**src/rtl/mips_mc_control.sv**
```systemverilog
// Main control FSM for the multicycle MIPS datapath (lw, sw, R-type, beq, addi, j).
// Define MIPS_CTRL_PERF_EN to build the cycle/instruction performance counters.
module mips_mc_control #(
  parameter int CNT_W = 32
) (
  input  logic             clk,
  input  logic             rst,
  input  logic [5:0]       opcode,
  input  logic             inst_valid,
  input  logic             mem_ready,
  output logic [3:0]       current_state,
  output logic             pc_write,
  output logic             pc_write_cond,
  output logic             i_or_d,
  output logic             mem_read,
  output logic             mem_write,
  output logic             ir_write,
  output logic             mem_to_reg,
  output logic             reg_dst,
  output logic             reg_write,
  output logic             alu_src_a,
  output logic [1:0]       alu_src_b,
  output logic [1:0]       alu_op,
  output logic [1:0]       pc_source,
  output logic             valid,
  output logic             illegal,
  output logic [CNT_W-1:0] cycle_cnt,
  output logic [CNT_W-1:0] instr_cnt
);

  localparam logic [3:0] S_FETCH  = 4'd0;
  localparam logic [3:0] S_DECODE = 4'd1;
  localparam logic [3:0] S_MEMADR = 4'd2;
  localparam logic [3:0] S_MEMRD  = 4'd3;
  localparam logic [3:0] S_MEMWB  = 4'd4;
  localparam logic [3:0] S_MEMWR  = 4'd5;
  localparam logic [3:0] S_EXEC   = 4'd6;
  localparam logic [3:0] S_ALUWB  = 4'd7;
  localparam logic [3:0] S_BRANCH = 4'd8;
  localparam logic [3:0] S_ADDIEX = 4'd9;
  localparam logic [3:0] S_ADDIWB = 4'd10;
  localparam logic [3:0] S_JUMP   = 4'd11;

  localparam logic [5:0] OP_RTYPE = 6'h00;
  localparam logic [5:0] OP_J     = 6'h02;
  localparam logic [5:0] OP_BEQ   = 6'h04;
  localparam logic [5:0] OP_ADDI  = 6'h08;
  localparam logic [5:0] OP_LW    = 6'h23;
  localparam logic [5:0] OP_SW    = 6'h2B;

  logic [3:0] state_q, state_d;

  always_ff @(posedge clk or negedge rst) begin
    if (!rst) state_q <= S_FETCH;
    else      state_q <= state_d;
  end

  assign current_state = state_q;

  // Codes 12-15 fall into the default arm and recover to FETCH.
  always_comb begin
    state_d = S_FETCH;
    case (state_q)
      S_FETCH:  state_d = inst_valid ? S_DECODE : S_FETCH;
      S_DECODE: begin
        case (opcode)
          OP_LW, OP_SW: state_d = S_MEMADR;
          OP_RTYPE:     state_d = S_EXEC;
          OP_BEQ:       state_d = S_BRANCH;
          OP_ADDI:      state_d = S_ADDIEX;
          OP_J:         state_d = S_JUMP;
          default:      state_d = S_FETCH;
        endcase
      end
      S_MEMADR: state_d = (opcode == OP_LW) ? S_MEMRD : S_MEMWR;
      S_MEMRD:  state_d = mem_ready ? S_MEMWB : S_MEMRD;
      S_MEMWR:  state_d = mem_ready ? S_FETCH : S_MEMWR;
      S_EXEC:   state_d = S_ALUWB;
      S_ADDIEX: state_d = S_ADDIWB;
      default:  state_d = S_FETCH;
    endcase
  end

  always_comb begin
    pc_write      = 1'b0;
    pc_write_cond = 1'b0;
    i_or_d        = 1'b0;
    mem_read      = 1'b0;
    mem_write     = 1'b0;
    ir_write      = 1'b0;
    mem_to_reg    = 1'b0;
    reg_dst       = 1'b0;
    reg_write     = 1'b0;
    alu_src_a     = 1'b0;
    alu_src_b     = 2'b00;
    alu_op        = 2'b00;
    pc_source     = 2'b00;
    valid         = 1'b0;
    illegal       = 1'b0;
    case (state_q)
      S_FETCH: begin
        mem_read  = 1'b1;
        alu_src_b = 2'b01;
        ir_write  = inst_valid;
        pc_write  = inst_valid;
      end
      S_DECODE: begin
        alu_src_b = 2'b11;
        illegal   = !(opcode inside {OP_LW, OP_SW, OP_RTYPE, OP_BEQ, OP_ADDI, OP_J});
      end
      S_MEMADR, S_ADDIEX: begin
        alu_src_a = 1'b1;
        alu_src_b = 2'b10;
      end
      S_MEMRD: begin
        i_or_d   = 1'b1;
        mem_read = 1'b1;
      end
      S_MEMWB: begin
        mem_to_reg = 1'b1;
        reg_write  = 1'b1;
        valid      = 1'b1;
      end
      S_MEMWR: begin
        i_or_d    = 1'b1;
        mem_write = 1'b1;
        valid     = mem_ready;
      end
      S_EXEC: begin
        alu_src_a = 1'b1;
        alu_op    = 2'b10;
      end
      S_ALUWB: begin
        reg_dst   = 1'b1;
        reg_write = 1'b1;
        valid     = 1'b1;
      end
      S_BRANCH: begin
        alu_src_a     = 1'b1;
        alu_op        = 2'b01;
        pc_source     = 2'b01;
        pc_write_cond = 1'b1;
        valid         = 1'b1;
      end
      S_ADDIWB: begin
        reg_write = 1'b1;
        valid     = 1'b1;
      end
      S_JUMP: begin
        pc_source = 2'b10;
        pc_write  = 1'b1;
        valid     = 1'b1;
      end
      default: ;
    endcase
    // Strobes must be dead the instant reset asserts, before the state register settles.
    if (!rst) begin
      pc_write      = 1'b0;
      pc_write_cond = 1'b0;
      ir_write      = 1'b0;
      mem_read      = 1'b0;
      mem_write     = 1'b0;
      reg_write     = 1'b0;
      valid         = 1'b0;
      illegal       = 1'b0;
    end
  end

`ifdef MIPS_CTRL_PERF_EN
  logic [CNT_W-1:0] cycle_cnt_q, instr_cnt_q;

  always_ff @(posedge clk or negedge rst) begin
    if (!rst) begin
      cycle_cnt_q <= '0;
      instr_cnt_q <= '0;
    end else begin
      cycle_cnt_q <= cycle_cnt_q + CNT_W'(1);
      if (valid) instr_cnt_q <= instr_cnt_q + CNT_W'(1);
    end
  end

  assign cycle_cnt = cycle_cnt_q;
  assign instr_cnt = instr_cnt_q;
`else
  assign cycle_cnt = '0;
  assign instr_cnt = '0;
`endif

endmodule

```
**config.mk**
```make
export PLATFORM = asap7
export DESIGN_NAME = mips_mc_control
export DESIGN_NICKNAME = d
export VERILOG_FILES = /design/src/rtl/mips_mc_control.sv
export SDC_FILE = /design/constraint.sdc
export NUM_CORES = 1
export LEC_CHECK = 0
export BUFFER_PORTS_ARGS = -buffer_cell BUFx2_ASAP7_75t_R
export CAP_MARGIN = 15
export CELL_PAD_IN_SITES_DETAIL_PLACEMENT = 1
export CELL_PAD_IN_SITES_GLOBAL_PLACEMENT = 1
export CORE_MARGIN = 3
export CORE_UTILIZATION = 28
export CORNER = BC
export DETAILED_ROUTE_END_ITERATION = 16
export PLACE_DENSITY_LB_ADDON = 0.1
export SKIP_CTS_REPAIR_TIMING = 1
export SLEW_MARGIN = 10
export SYNTH_ARGS = -nofsm -noshare
export SYNTH_HDL_FRONTEND = slang
export SYNTH_SLANG_ARGS = --single-unit
```
**constraint.sdc**
```tcl
# times in ps, capacitances in fF
create_clock -name clk -period 350 [get_ports clk]
set_clock_uncertainty 10 [all_clocks]
set_input_delay 17.5 -clock clk [delete_from_list [all_inputs] [get_ports clk]]
set_output_delay 17.5 -clock clk [all_outputs]
set_load 0.5 [all_outputs]
```
Word-level counts from Yosys, hierarchy flattened:

Index checks and enable logic that the tools add are counted.

* eq/ne operators: 16
* multiplexer cells: 29
* reductions and logical operators: 11

Operator list (number)
* 4-bit case mux with 7 select lines: 1
* 4-bit case mux with 5 select lines: 1
* 1-bit 2-to-1 mux: 19
* 4-bit by 3-bit equality test with 1-bit output, second input constant: 4
* 4-bit equality test, second input constant: 4
* 6-bit equality test, second input constant: 2
* 3-bit 2-to-1 mux: 3
* 4-bit by 2-bit equality test with 1-bit output, second input constant: 2
* 2-bit case mux with 2 select lines: 2
* 2-bit OR reduction: 4
* 6-bit by 2-bit equality test with 1-bit output, second input constant: 1
* 6-bit by 3-bit equality test with 1-bit output, second input constant: 1
* 6-bit by 4-bit equality test with 1-bit output, second input constant: 1
* 6-bit logical NOT: 1
* 2-bit case mux with 3 select lines: 1
* 6-bit nonzero test: 1
* 5-bit OR reduction: 1
* 4-bit by 1-bit equality test with 1-bit output, second input constant: 1
* 4-bit logical NOT: 1
* 1-bit case mux with 2 select lines: 2
* 4-bit OR reduction: 1
* 3-bit OR reduction: 1
* 1-bit logical NOT: 1

* register bits after elaboration: 4

Depth between registers and ports, before layout:

Gate-level depths: netlist (run 1).

* depth in word-level cells: 5
* mapped depth: 5
* gate-level depth less buffers: 4

Worst setup path after synthesis (run 1):

No wires, ideal clock.

* kind: register to register
* from: register state_q[0], in the netlist current_state[0]
* to: register state_q[1], in the netlist current_state[1]
* setup time: 14.8 ps
* arrival: 137.3 ps
* slack: 188.0 ps
* period minus slack after synthesis: 162.0 ps
* path buffers: 1
* cell stages (with the launch flop): 6
* data required time: 325.2 ps
* path through: DFFASRHQNx1 INVx1 BUFx6f AND4x2 AO21x1 AO222x2

* word-level cells in the longest chain between the ends: 2

Ends and longest elaborated chain
* from (decl): RTL line 51 `logic [3:0] state_q, state_d;`
* from (signal assigned): RTL line 55 `else state_q <= state_d;`
* 4-bit equality test (tied with other cells): RTL line 63 `case (state_q)`
* 4-bit case mux with 7 select lines (*): RTL line 63
* named net state_d[1]: RTL line 51

The timed path passes the listed nets; every way through them passes the cells marked *.

Final worst setup path (run 1):

* from: register state_q[0], in the netlist current_state[0]
* to: output port reg_write

* word-level cells in the longest chain between the ends: 4

Ends and longest elaborated chain
* 4-bit equality test or 4-bit by 3-bit equality test with 1-bit output (tied branches): RTL line 100 `case (state_q)`
* 3-bit OR reduction (no source line) (*)
* 1-bit 2-to-1 mux (*): RTL line 100
* 1-bit 2-to-1 mux (*): RTL line 157 `if (!rst) begin`
* to (decl): RTL line 20 `output logic reg_write,`

Every way passes the cells marked *; elsewhere a longest branch is shown, timed or not.

==> results of run 1 <==
## placed cells by master, fill, tap and decap left out, types with 3 or more instances in the layout
cell type / n
NAND2x1: 3
DFFASRHQNx1: 4
AND3x1: 9
TIEHIx1: 4
OA21x2: 4
INVx2: 3
TIELOx1: 64
OR4x1: 5
NOR2x1: 5
OR3x1: 3
BUFx2: 36
INVx1: 6
AND2x2: 8
## how the worst max path moves through the flow
stage	from	endpoint	slack, ps	cells after the start
floorplan	current_state[0]	current_state[1]	188	5
global placement	current_state[0]	illegal	130	4
detailed placement	current_state[0]	reg_write	124	5
CTS	current_state[0]	reg_write	96	5
global route	current_state[0]	reg_write	88	5
finish	current_state[0]	reg_write	97	5
## metal layers
| metal | up-vias | track usage, % | wire, um |
|---|---|---|---|
| M1 | 415 | - | - |
| M2 | 526 | 5.41 | 138 |
| M3 | 127 | 6.02 | 201 |
| M4 | 53 | 5.59 | 145 |
| M5 | 0 | 2.78 | 80 |
| M6 | 0 | 0 | 0 |
| M7 | - | 0 | 0 |
## through the flow
stage	area (um^2)	utilization, %	power, mW	setup WS (ps)
global route	15.1	33.8	0.0971	87.8
detailed placement	14.8	33.0	0.0706	124
finish	15.1	33.8	0.0912	96.8
CTS	15.0	33.5	0.0895	95.8
global placement	14.8	33.0	0.0704	130
floorplan	16.5	-	0.0728	188
## cell usage after synthesis (2+ instances only)
library cell,instances
DFFASRHQNx1,4
NOR2x1,5
AO222x2,2
OAI21x1,2
OA21x2,4
AO21x1,2
AOI21x1,2
OR5x1,2
OA211x2,2
OR4x1,5
AND3x1,9
BUFx2,66
BUFx6f,4
AND2x2,8
AND4x1,2
NAND2x1,3
INVx2,3
INVx1,6
OR3x1,3
## power by group
part	switching, mW	internal (mW)	total [mW]	leakage (nW)
combinational	0.0267	0.0256	0.0522	6.89
sequential	0.00634	0.0134	0.0197	0.415
clock	0.00790	0.0113	0.0192	0.130
total	0.0409	0.0502	0.0912	7.44
## area by class of cell
class / instances / share of cell area [%]
tie cells: 68 / 19.7
repair buffers: 33 / 15.9
flip-flops and latches: 4 / 10.0
multi-input cells: 60 / 40.8
well taps: 48 / 9.25
inverters: 9 / 2.89
clock buffers: 3 / 1.45
## critical path, delay by kind of cell, from the launching register on
| kind | cells | cell delay [ps] |
|---|---|---|
| compound gates | 1 | 9 |
| buf+inv | 2 | 57 |
| flops | 1 | 68 |
| simple gates | 2 | 63 |
## kinds of logic after synthesis
group                     count (synthesis)  synth area share (%)
AOI/OAI and AO/OA                        16                  13.9
other                                     2                 0.642
and+or+nand+nor                          42                  29.0
buffers and inverters                    79                  42.8
DFF                                       4                  11.1
xor gates and xnor gates                  2                  2.46
==> results.sh, run 1 <==
export IMPL_worstReg2RegStart="current_state[0]"
export IMPL_min_to="current_state[3]"
export IMPL_n_antenna_cell=0
export IMPL_ff_latch_area_um2=1.52
export IMPL_hold_class="in2reg"
export IMPL_grt_usage_pct=3.88
export IMPL_routed_wl_um=565
export IMPL_die_area_um2=168
export IMPL_outcome="complete, no violations"
export IMPL_p_leak_nw=7.44
export IMPL_via_per_inst=4.98
export IMPL_timing_reg2reg_setup_slack_ps=135
export IMPL_grt_pass1_vias=1149
export IMPL_final_antenna_net_count=0
export IMPL_crit_chain="INVx1 -> AND2x2 -> OR4x1 -> AOI21x1 -> BUFx2"
export IMPL_slowest_delay_ps=68
export IMPL_root_buffer="BUFx2"
export IMPL_ys_seq_area_share_pct=11.1
export IMPL_fin_crit_sh_pct=72.3
export IMPL_cap_violations=0
export IMPL_async_flop_share_pct=100
export IMPL_synth_distinct_cells=30
export IMPL_cts_sink_count=4
export IMPL_hold_viol=0
export IMPL_vdd_drop_max_mv=0.885
export IMPL_cts_made_buffers=3
export IMPL_crit_arrival_ps=226
export IMPL_drt_iter0_markers=15
export IMPL_n_fill_cell=349
export IMPL_largest_register_ffs=4
export IMPL_maxSlewViolCount=0
export IMPL_final_cells=225
export IMPL_critical_path_peak_fanout=14
export IMPL_setup_violations=0
export IMPL_io_pins=96
export IMPL_initial_utilization_pct=30.4
export IMPL_drcViolationCount=0
export IMPL_yosys_most_used_dff="DFFASRHQNx1"
export IMPL_hold_start="opcode[4]"
export IMPL_ys_warn_count=1
export IMPL_min_path_cells=3
export IMPL_grt_max_degree=16
export IMPL_r2r_end="current_state[1]"
export IMPL_clock_fmax_mhz=3950
export IMPL_coreArea_um2=44.8
export IMPL_dp_cells=220
export IMPL_crit_path_start_kind="flip-flop"
export IMPL_synth_area_um2=13.6
export IMPL_gp_congestion=0.499
export IMPL_rsz0062_at_grt="false"
export IMPL_worstSetupPathType="reg2out"
export IMPL_dr_total_vias=1121
export IMPL_yosys_area_top_type_share_pct=35.3
export IMPL_die_y_um=13.0
export IMPL_multi_input_area_um2=6.18
export IMPL_fin_nets=189
export IMPL_power_density_nw_per_um2=6020
export IMPL_dp_hpwl_um=509
export IMPL_wl_per_cell_um=2.51
export IMPL_setup_tns_ps=0
export IMPL_synth_area_leader_cell="BUFx2"
export IMPL_grt_pass1_wl_um=766
export IMPL_postSynthCellCount=145
export IMPL_grt_ovfl_total=0
export IMPL_synth_seq_cells=4
export IMPL_cp_data_required_time_ps=323
export IMPL_cp_end_kind="output pin"
export IMPL_dr_pass1_iters=3
export IMPL_cpMaxStageDelayCell="DFFASRHQNx1"
export IMPL_synth_area_top_cells="BUFx2 35%, DFFASRHQNx1 11%, AND3x1 5.8%"
export IMPL_ctsHtreeMaxLevel=1
export IMPL_fin_crit_ps=253
export IMPL_drive_gt1_share_pct=33.9
export IMPL_die_w_um=13.0
export IMPL_ctsLongestPathBuffers=2
export IMPL_cts_clk_slew_worst_paths_ps=9
export IMPL_synthToLayoutAreaGrowth_pct=11.1
export IMPL_rr_worst_depth=4
export IMPL_cts_tree="built"
export IMPL_num_rows=24
export IMPL_tightest_slew_ps=91.4
export IMPL_io_buffers=31
export IMPL_clk_latency_ps=26
export IMPL_slew_headroom_pct=71.4
export IMPL_synth_area_per_cell_um2=0.0939
export IMPL_holdWs_ps=5.14
Power figures use the tool's default switching activity.
==> run 2: changes to the inputs <==
CORE_UTILIZATION = 26   (was 28)
clock period = 253 ps   (was 350 ps; I/O delays follow)
==> results.sh, run 2 (same netlist as run 1, synthesis figures left out) <==
export IMPL_grt_usage_pct=3.70
export IMPL_fin_nets=191
export IMPL_synthToLayoutAreaGrowth_pct=12.8
export IMPL_io_buffers=31
export IMPL_crit_arrival_ps=194
export IMPL_grt_pass1_vias=1104
export IMPL_min_to="current_state[3]"
export IMPL_setup_violations=0
export IMPL_num_rows=25
export IMPL_p_sw_share_pct=44.0
export IMPL_wl_per_cell_um=2.53
export IMPL_hold_start="opcode[4]"
export IMPL_die_y_um=13.2
export IMPL_io_pins=96
export IMPL_grt_max_degree=15
export IMPL_final_cell_mix="64 x TIELOx1, 36 x BUFx2, 9 x AND3x1, 8 x AND2x2, 6 x INVx1"
export IMPL_grt_pass1_wl_um=786
export IMPL_worstReg2RegStart="current_state[1]"
export IMPL_die_w_um=13.2
export IMPL_setup_tns_ps=0
export IMPL_power_density_nw_per_um2=8270
export IMPL_hold_class="in2reg"
export IMPL_drt_iter0_markers=14
export IMPL_p_clk_share_pct=19.2
export IMPL_clock_fmax_mhz=4620
export IMPL_final_cells=229
export IMPL_rsz0062_at_grt="false"
export IMPL_path_buf_inv=2
export IMPL_via_per_inst=4.97
export IMPL_drcViolationCount=0
export IMPL_post_dp_cell_area_um2=15.0
export IMPL_fin_crit_sh_pct=85.5
export IMPL_wl_m3_um=195
export IMPL_rr_worst_depth=4
export IMPL_coreArea_um2=48.5
export IMPL_p_leak_nw=7.66
export IMPL_dr_total_vias=1139
export IMPL_worstSetupPathType="reg2out"
export IMPL_dr_pass1_iters=2
export IMPL_slew_headroom_pct=75.6
export IMPL_final_antenna_net_count=0
export IMPL_maxSlewViolCount=0
export IMPL_ff_latch_area_um2=1.52
export IMPL_layout_setup_ws_ps=36.6
export IMPL_cpMaxStageDelayCell="DFFASRHQNx1"
export IMPL_switching_power_uw=56.0
export IMPL_critical_path_peak_fanout=11
export IMPL_initial_utilization_pct=28.1
export IMPL_routed_wl_um=579
export IMPL_cts_made_buffers=3
export IMPL_n_fill_cell=360
export IMPL_clk_latency_ps=25
export IMPL_dp_hpwl_um=515
export IMPL_place_ws_ps=62.3
export IMPL_crit_path_start_kind="flip-flop"
export IMPL_die_area_um2=175
export IMPL_ctsLongestPathBuffers=2
export IMPL_slowest_delay_ps=68
export IMPL_final_area_um2=15.4
export IMPL_fin_crit_ps=216
export IMPL_path_delay_family="flip-flops"
export IMPL_vdd_drop_max_mv=1.24
export IMPL_cts_clk_slew_worst_paths_ps=7
export IMPL_cp_data_required_time_ps=230
export IMPL_min_path_cells=3
export IMPL_m4_length_um=139
export IMPL_cts_sink_count=4
export IMPL_layout_commonest_cell="TIELOx1"
export IMPL_dp_cells=224
export IMPL_largest_register_ffs=4
export IMPL_ctsHtreeMaxLevel=1
export IMPL_cp_end_kind="output pin"
export IMPL_pwr_share_comb_pct=63.7
export IMPL_multi_input_area_um2=6.18
export IMPL_cts_tree="built"
export IMPL_drive_gt1_share_pct=34.6
export IMPL_intPower_uw=71.1
export IMPL_r2r_end="current_state[1]"
export IMPL_root_buffer="BUFx2"
export IMPL_gp_congestion=0.490
export IMPL_outcome="complete, no violations"
export IMPL_grt_ovfl_total=0
export IMPL_wl_m2_um=173
export IMPL_hold_viol=0
export IMPL_power_share_sequential_pct=17.1
export IMPL_crit_chain="INVx2 -> AND2x2 -> OR4x1 -> AOI21x1 -> BUFx2"
export IMPL_n_antenna_cell=0
export IMPL_timing_reg2reg_setup_slack_ps=64
export IMPL_cap_violations=0
export IMPL_tightest_slew_ps=78.0
==> run 2: changes by cell type in the layout (fill, tap and decap cells not counted), sizes merged <==
cell / before / now
BUF: 36 / 38
==> run 2: power by group through the flow <==
stage                     clock network, mW  logic, mW  registers [mW]
after floorplan                           0     0.0791          0.0216
after global placement                    0     0.0784          0.0219
after detailed placement                  0     0.0784          0.0220
after CTS                            0.0247     0.0785          0.0218
after global routing                 0.0266     0.0876          0.0219
final                                0.0244     0.0810          0.0217
==> run 2: final cells by class <==
class / count / area share [%]
Clock buffer: 3 / 1.42
Tie cell: 68 / 19.4
Timing Repair Buffer: 35 / 16.8
Tap cell: 50 / 9.49
Sequential cell: 4 / 9.87
Inverter: 9 / 2.85
Multi-Input combinational cell: 60 / 40.2
==> run 2: worst max-delay path by stage <==
stage                startpoint                to  slack (ps)  depth (start not counted)
2_1_floorplan  current_state[0]  current_state[1]          91                          5
3_3_place_gp   current_state[1]         reg_write          66                          5
3_5_place_dp   current_state[1]         reg_write          62                          5
4_1_cts        current_state[1]         reg_write          35                          5
5_1_grt        current_state[1]         reg_write          28                          5
6_report       current_state[1]         reg_write          37                          5
==> run 2: layer usage <==
metal	GRT usage (%)	share of wire, %	vias up
M6	0	0	0
M3	5.50	34	108
M5	2.83	12	0
M2	5.51	30	570
M4	5.03	24	41
M1	-	-	420
M7	0	0	-
==> run 2: metrics by stage <==
| step | power (mW) | utilization (%) | hold slack [ps] |
|---|---|---|---|
| floorplan | 0.101 | - | -14.3 |
| global placement | 0.100 | 30.9 | 8.11 |
| detailed placement | 0.100 | 30.9 | 8.07 |
| CTS | 0.125 | 31.4 | -21.4 |
| global route | 0.136 | 31.7 | 3.08 |
| finish | 0.127 | 31.7 | 1.84 |
==> run 2: worst reg2reg max path, stage by stage (launching register included) <==
cell and delay [ps]:
DFFASRHQNx1 68, INVx2 30, AND3x1 32, AO21x1 16, AO222x2 20
==> run 3: changes to the inputs <==
==> constraint.sdc (replaced) <==
# times in ps, capacitances in fF
create_clock -name clk -period 253 [get_ports clk]
set_clock_uncertainty 10 [all_clocks]
set_input_delay 25.3 -clock clk [delete_from_list [all_inputs] [get_ports clk]]
set_output_delay 25.3 -clock clk [all_outputs]
set_load 0.5 [all_outputs]
==> results.sh, run 3 (same netlist as run 1, synthesis figures left out) <==
export IMPL_vdd_drop_max_mv=1.08
export IMPL_grt_ovfl_total=0
export IMPL_ff_latch_area_um2=1.52
export IMPL_crit_arrival_ps=197
export IMPL_die_area_um2=175
export IMPL_critical_path_peak_fanout=11
export IMPL_rr_worst_depth=4
export IMPL_cts_tree="built"
export IMPL_hold_viol=0
export IMPL_die_w_um=13.2
export IMPL_die_y_um=13.2
export IMPL_coreArea_um2=48.5
export IMPL_p_sw_share_pct=44.4
export IMPL_worstSetupPathType="reg2out"
export IMPL_critPathLaunch="current_state[1]"
export IMPL_io_buffers=31
export IMPL_fin_crit_ps=232
export IMPL_via_per_inst=5.01
export IMPL_grt_usage_pct=3.79
export IMPL_cp_data_required_time_ps=218
export IMPL_p_clk_share_pct=20.2
export IMPL_routed_wl_um=575
export IMPL_r2r_end="current_state[1]"
export IMPL_worstReg2RegStart="current_state[1]"
export IMPL_switching_power_uw=56.7
export IMPL_gp_congestion=0.492
export IMPL_n_antenna_cell=0
export IMPL_largest_register_ffs=4
export IMPL_tightest_slew_ps=91.5
export IMPL_dr_pass1_iters=2
export IMPL_root_buffer="BUFx2"
export IMPL_num_rows=25
export IMPL_pwr_share_comb_pct=61.4
export IMPL_power_density_nw_per_um2=8360
export IMPL_crit_path_end="reg_write"
export IMPL_fin_crit_sh_pct=91.7
export IMPL_synthToLayoutAreaGrowth_pct=12.3
export IMPL_ctsLongestPathBuffers=2
export IMPL_setup_tns_ps=0
export IMPL_cap_violations=0
export IMPL_wl_per_cell_um=2.52
export IMPL_rsz0062_at_grt="false"
export IMPL_final_antenna_net_count=0
export IMPL_maxSlewViolCount=0
export IMPL_clk_latency_ps=26
export IMPL_outcome="complete, no violations"
export IMPL_p_total_uw=128
export IMPL_dr_total_vias=1143
export IMPL_layout_commonest_cell="TIELOx1"
export IMPL_drcViolationCount=0
export IMPL_cp_end_kind="output pin"
export IMPL_p_leak_nw=7.57
export IMPL_fin_util_pct=31.5
export IMPL_drive_gt1_share_pct=34.3
export IMPL_multi_input_area_um2=6.18
export IMPL_setup_violations=0
export IMPL_dp_hpwl_um=518
export IMPL_cts_sink_count=4
export IMPL_cts_clk_slew_worst_paths_ps=8
export IMPL_fin_nets=190
export IMPL_crit_path_start_kind="flip-flop"
export IMPL_io_pins=96
export IMPL_hold_class="in2async"
export IMPL_slew_headroom_pct=71.4
export IMPL_clock_fmax_mhz=4310
export IMPL_power_share_sequential_pct=18.4
export IMPL_initial_utilization_pct=28.1
export IMPL_timing_reg2reg_setup_slack_ps=62
export IMPL_drt_iter0_markers=37
export IMPL_grt_max_degree=16
export IMPL_grt_pass1_vias=1168
export IMPL_ctsHtreeMaxLevel=1
export IMPL_grt_pass1_wl_um=807
export IMPL_final_cell_mix="64 x TIELOx1, 35 x BUFx2, 9 x AND3x1, 8 x AND2x2, 6 x INVx1"
export IMPL_holdWs_ps=2.10
export IMPL_cts_made_buffers=3
export IMPL_n_fill_cell=365
export IMPL_intPower_uw=71.1
==> run 3: cell types whose count changed in the layout (fill, tap and decap cells not counted) <==
cell   previous run  this run
BUFx2            36        35
==> run 3: metrics by stage <==
step	worst slack (ps)	instance area (um^2)	cells
6_report	21.0	15.3	228
5_1_grt	12.9	15.3	228
4_1_cts	19.3	15.2	227
3_5_place_dp	46.6	15.0	224
3_3_place_gp	46.6	15.0	224
2_1_floorplan	84.2	16.5	211
==> run 3: routing by layer <==
| layer | routed length [um] | vias to the layer above | GRT usage, % |
|---|---|---|---|
| M1 | - | 417 | - |
| M6 | 0 | 0 | 0 |
| M5 | 71 | 0 | 2.78 |
| M3 | 189 | 114 | 5.47 |
| M4 | 141 | 41 | 5.23 |
| M7 | 0 | - | 0 |
| M2 | 172 | 571 | 5.87 |
==> run 3: worst max-delay path: stages, from the launching register on <==
cell and delay, ps:
DFFASRHQNx1 68, INVx2 26, AND2x2 24, OR4x1 27, AOI21x1 9, BUFx2 14
==> run 3: layout make-up <==
cell class,instances,area share [%]
Timing Repair Buffer,34,16.4
Inverter,9,2.86
Tie cell,68,19.4
Clock buffer,3,1.43
Multi-Input combinational cell,60,40.4
Tap cell,50,9.53
Sequential cell,4,9.91
==> run 3: worst min-delay path by stage <==
stage                     slack [ps]                to  cells after the start  startpoint
after CTS                        -10  current_state[2]                      1         rst
after global routing               2  current_state[2]                      2         rst
after detailed placement          21  current_state[2]                      1         rst
after global placement            20  current_state[2]                      1         rst
final                              2  current_state[2]                      2         rst
after floorplan                   -2  current_state[0]                      0         rst
==> run 3: power groups by stage <==
stage | logic (mW) | registers (mW) | clock network [mW]
after floorplan | 0.0791 | 0.0216 | 0
after global placement | 0.0769 | 0.0237 | 0
after detailed placement | 0.0768 | 0.0239 | 0
after CTS | 0.0768 | 0.0236 | 0.0259
after global routing | 0.0857 | 0.0239 | 0.0271
final | 0.0785 | 0.0235 | 0.0258
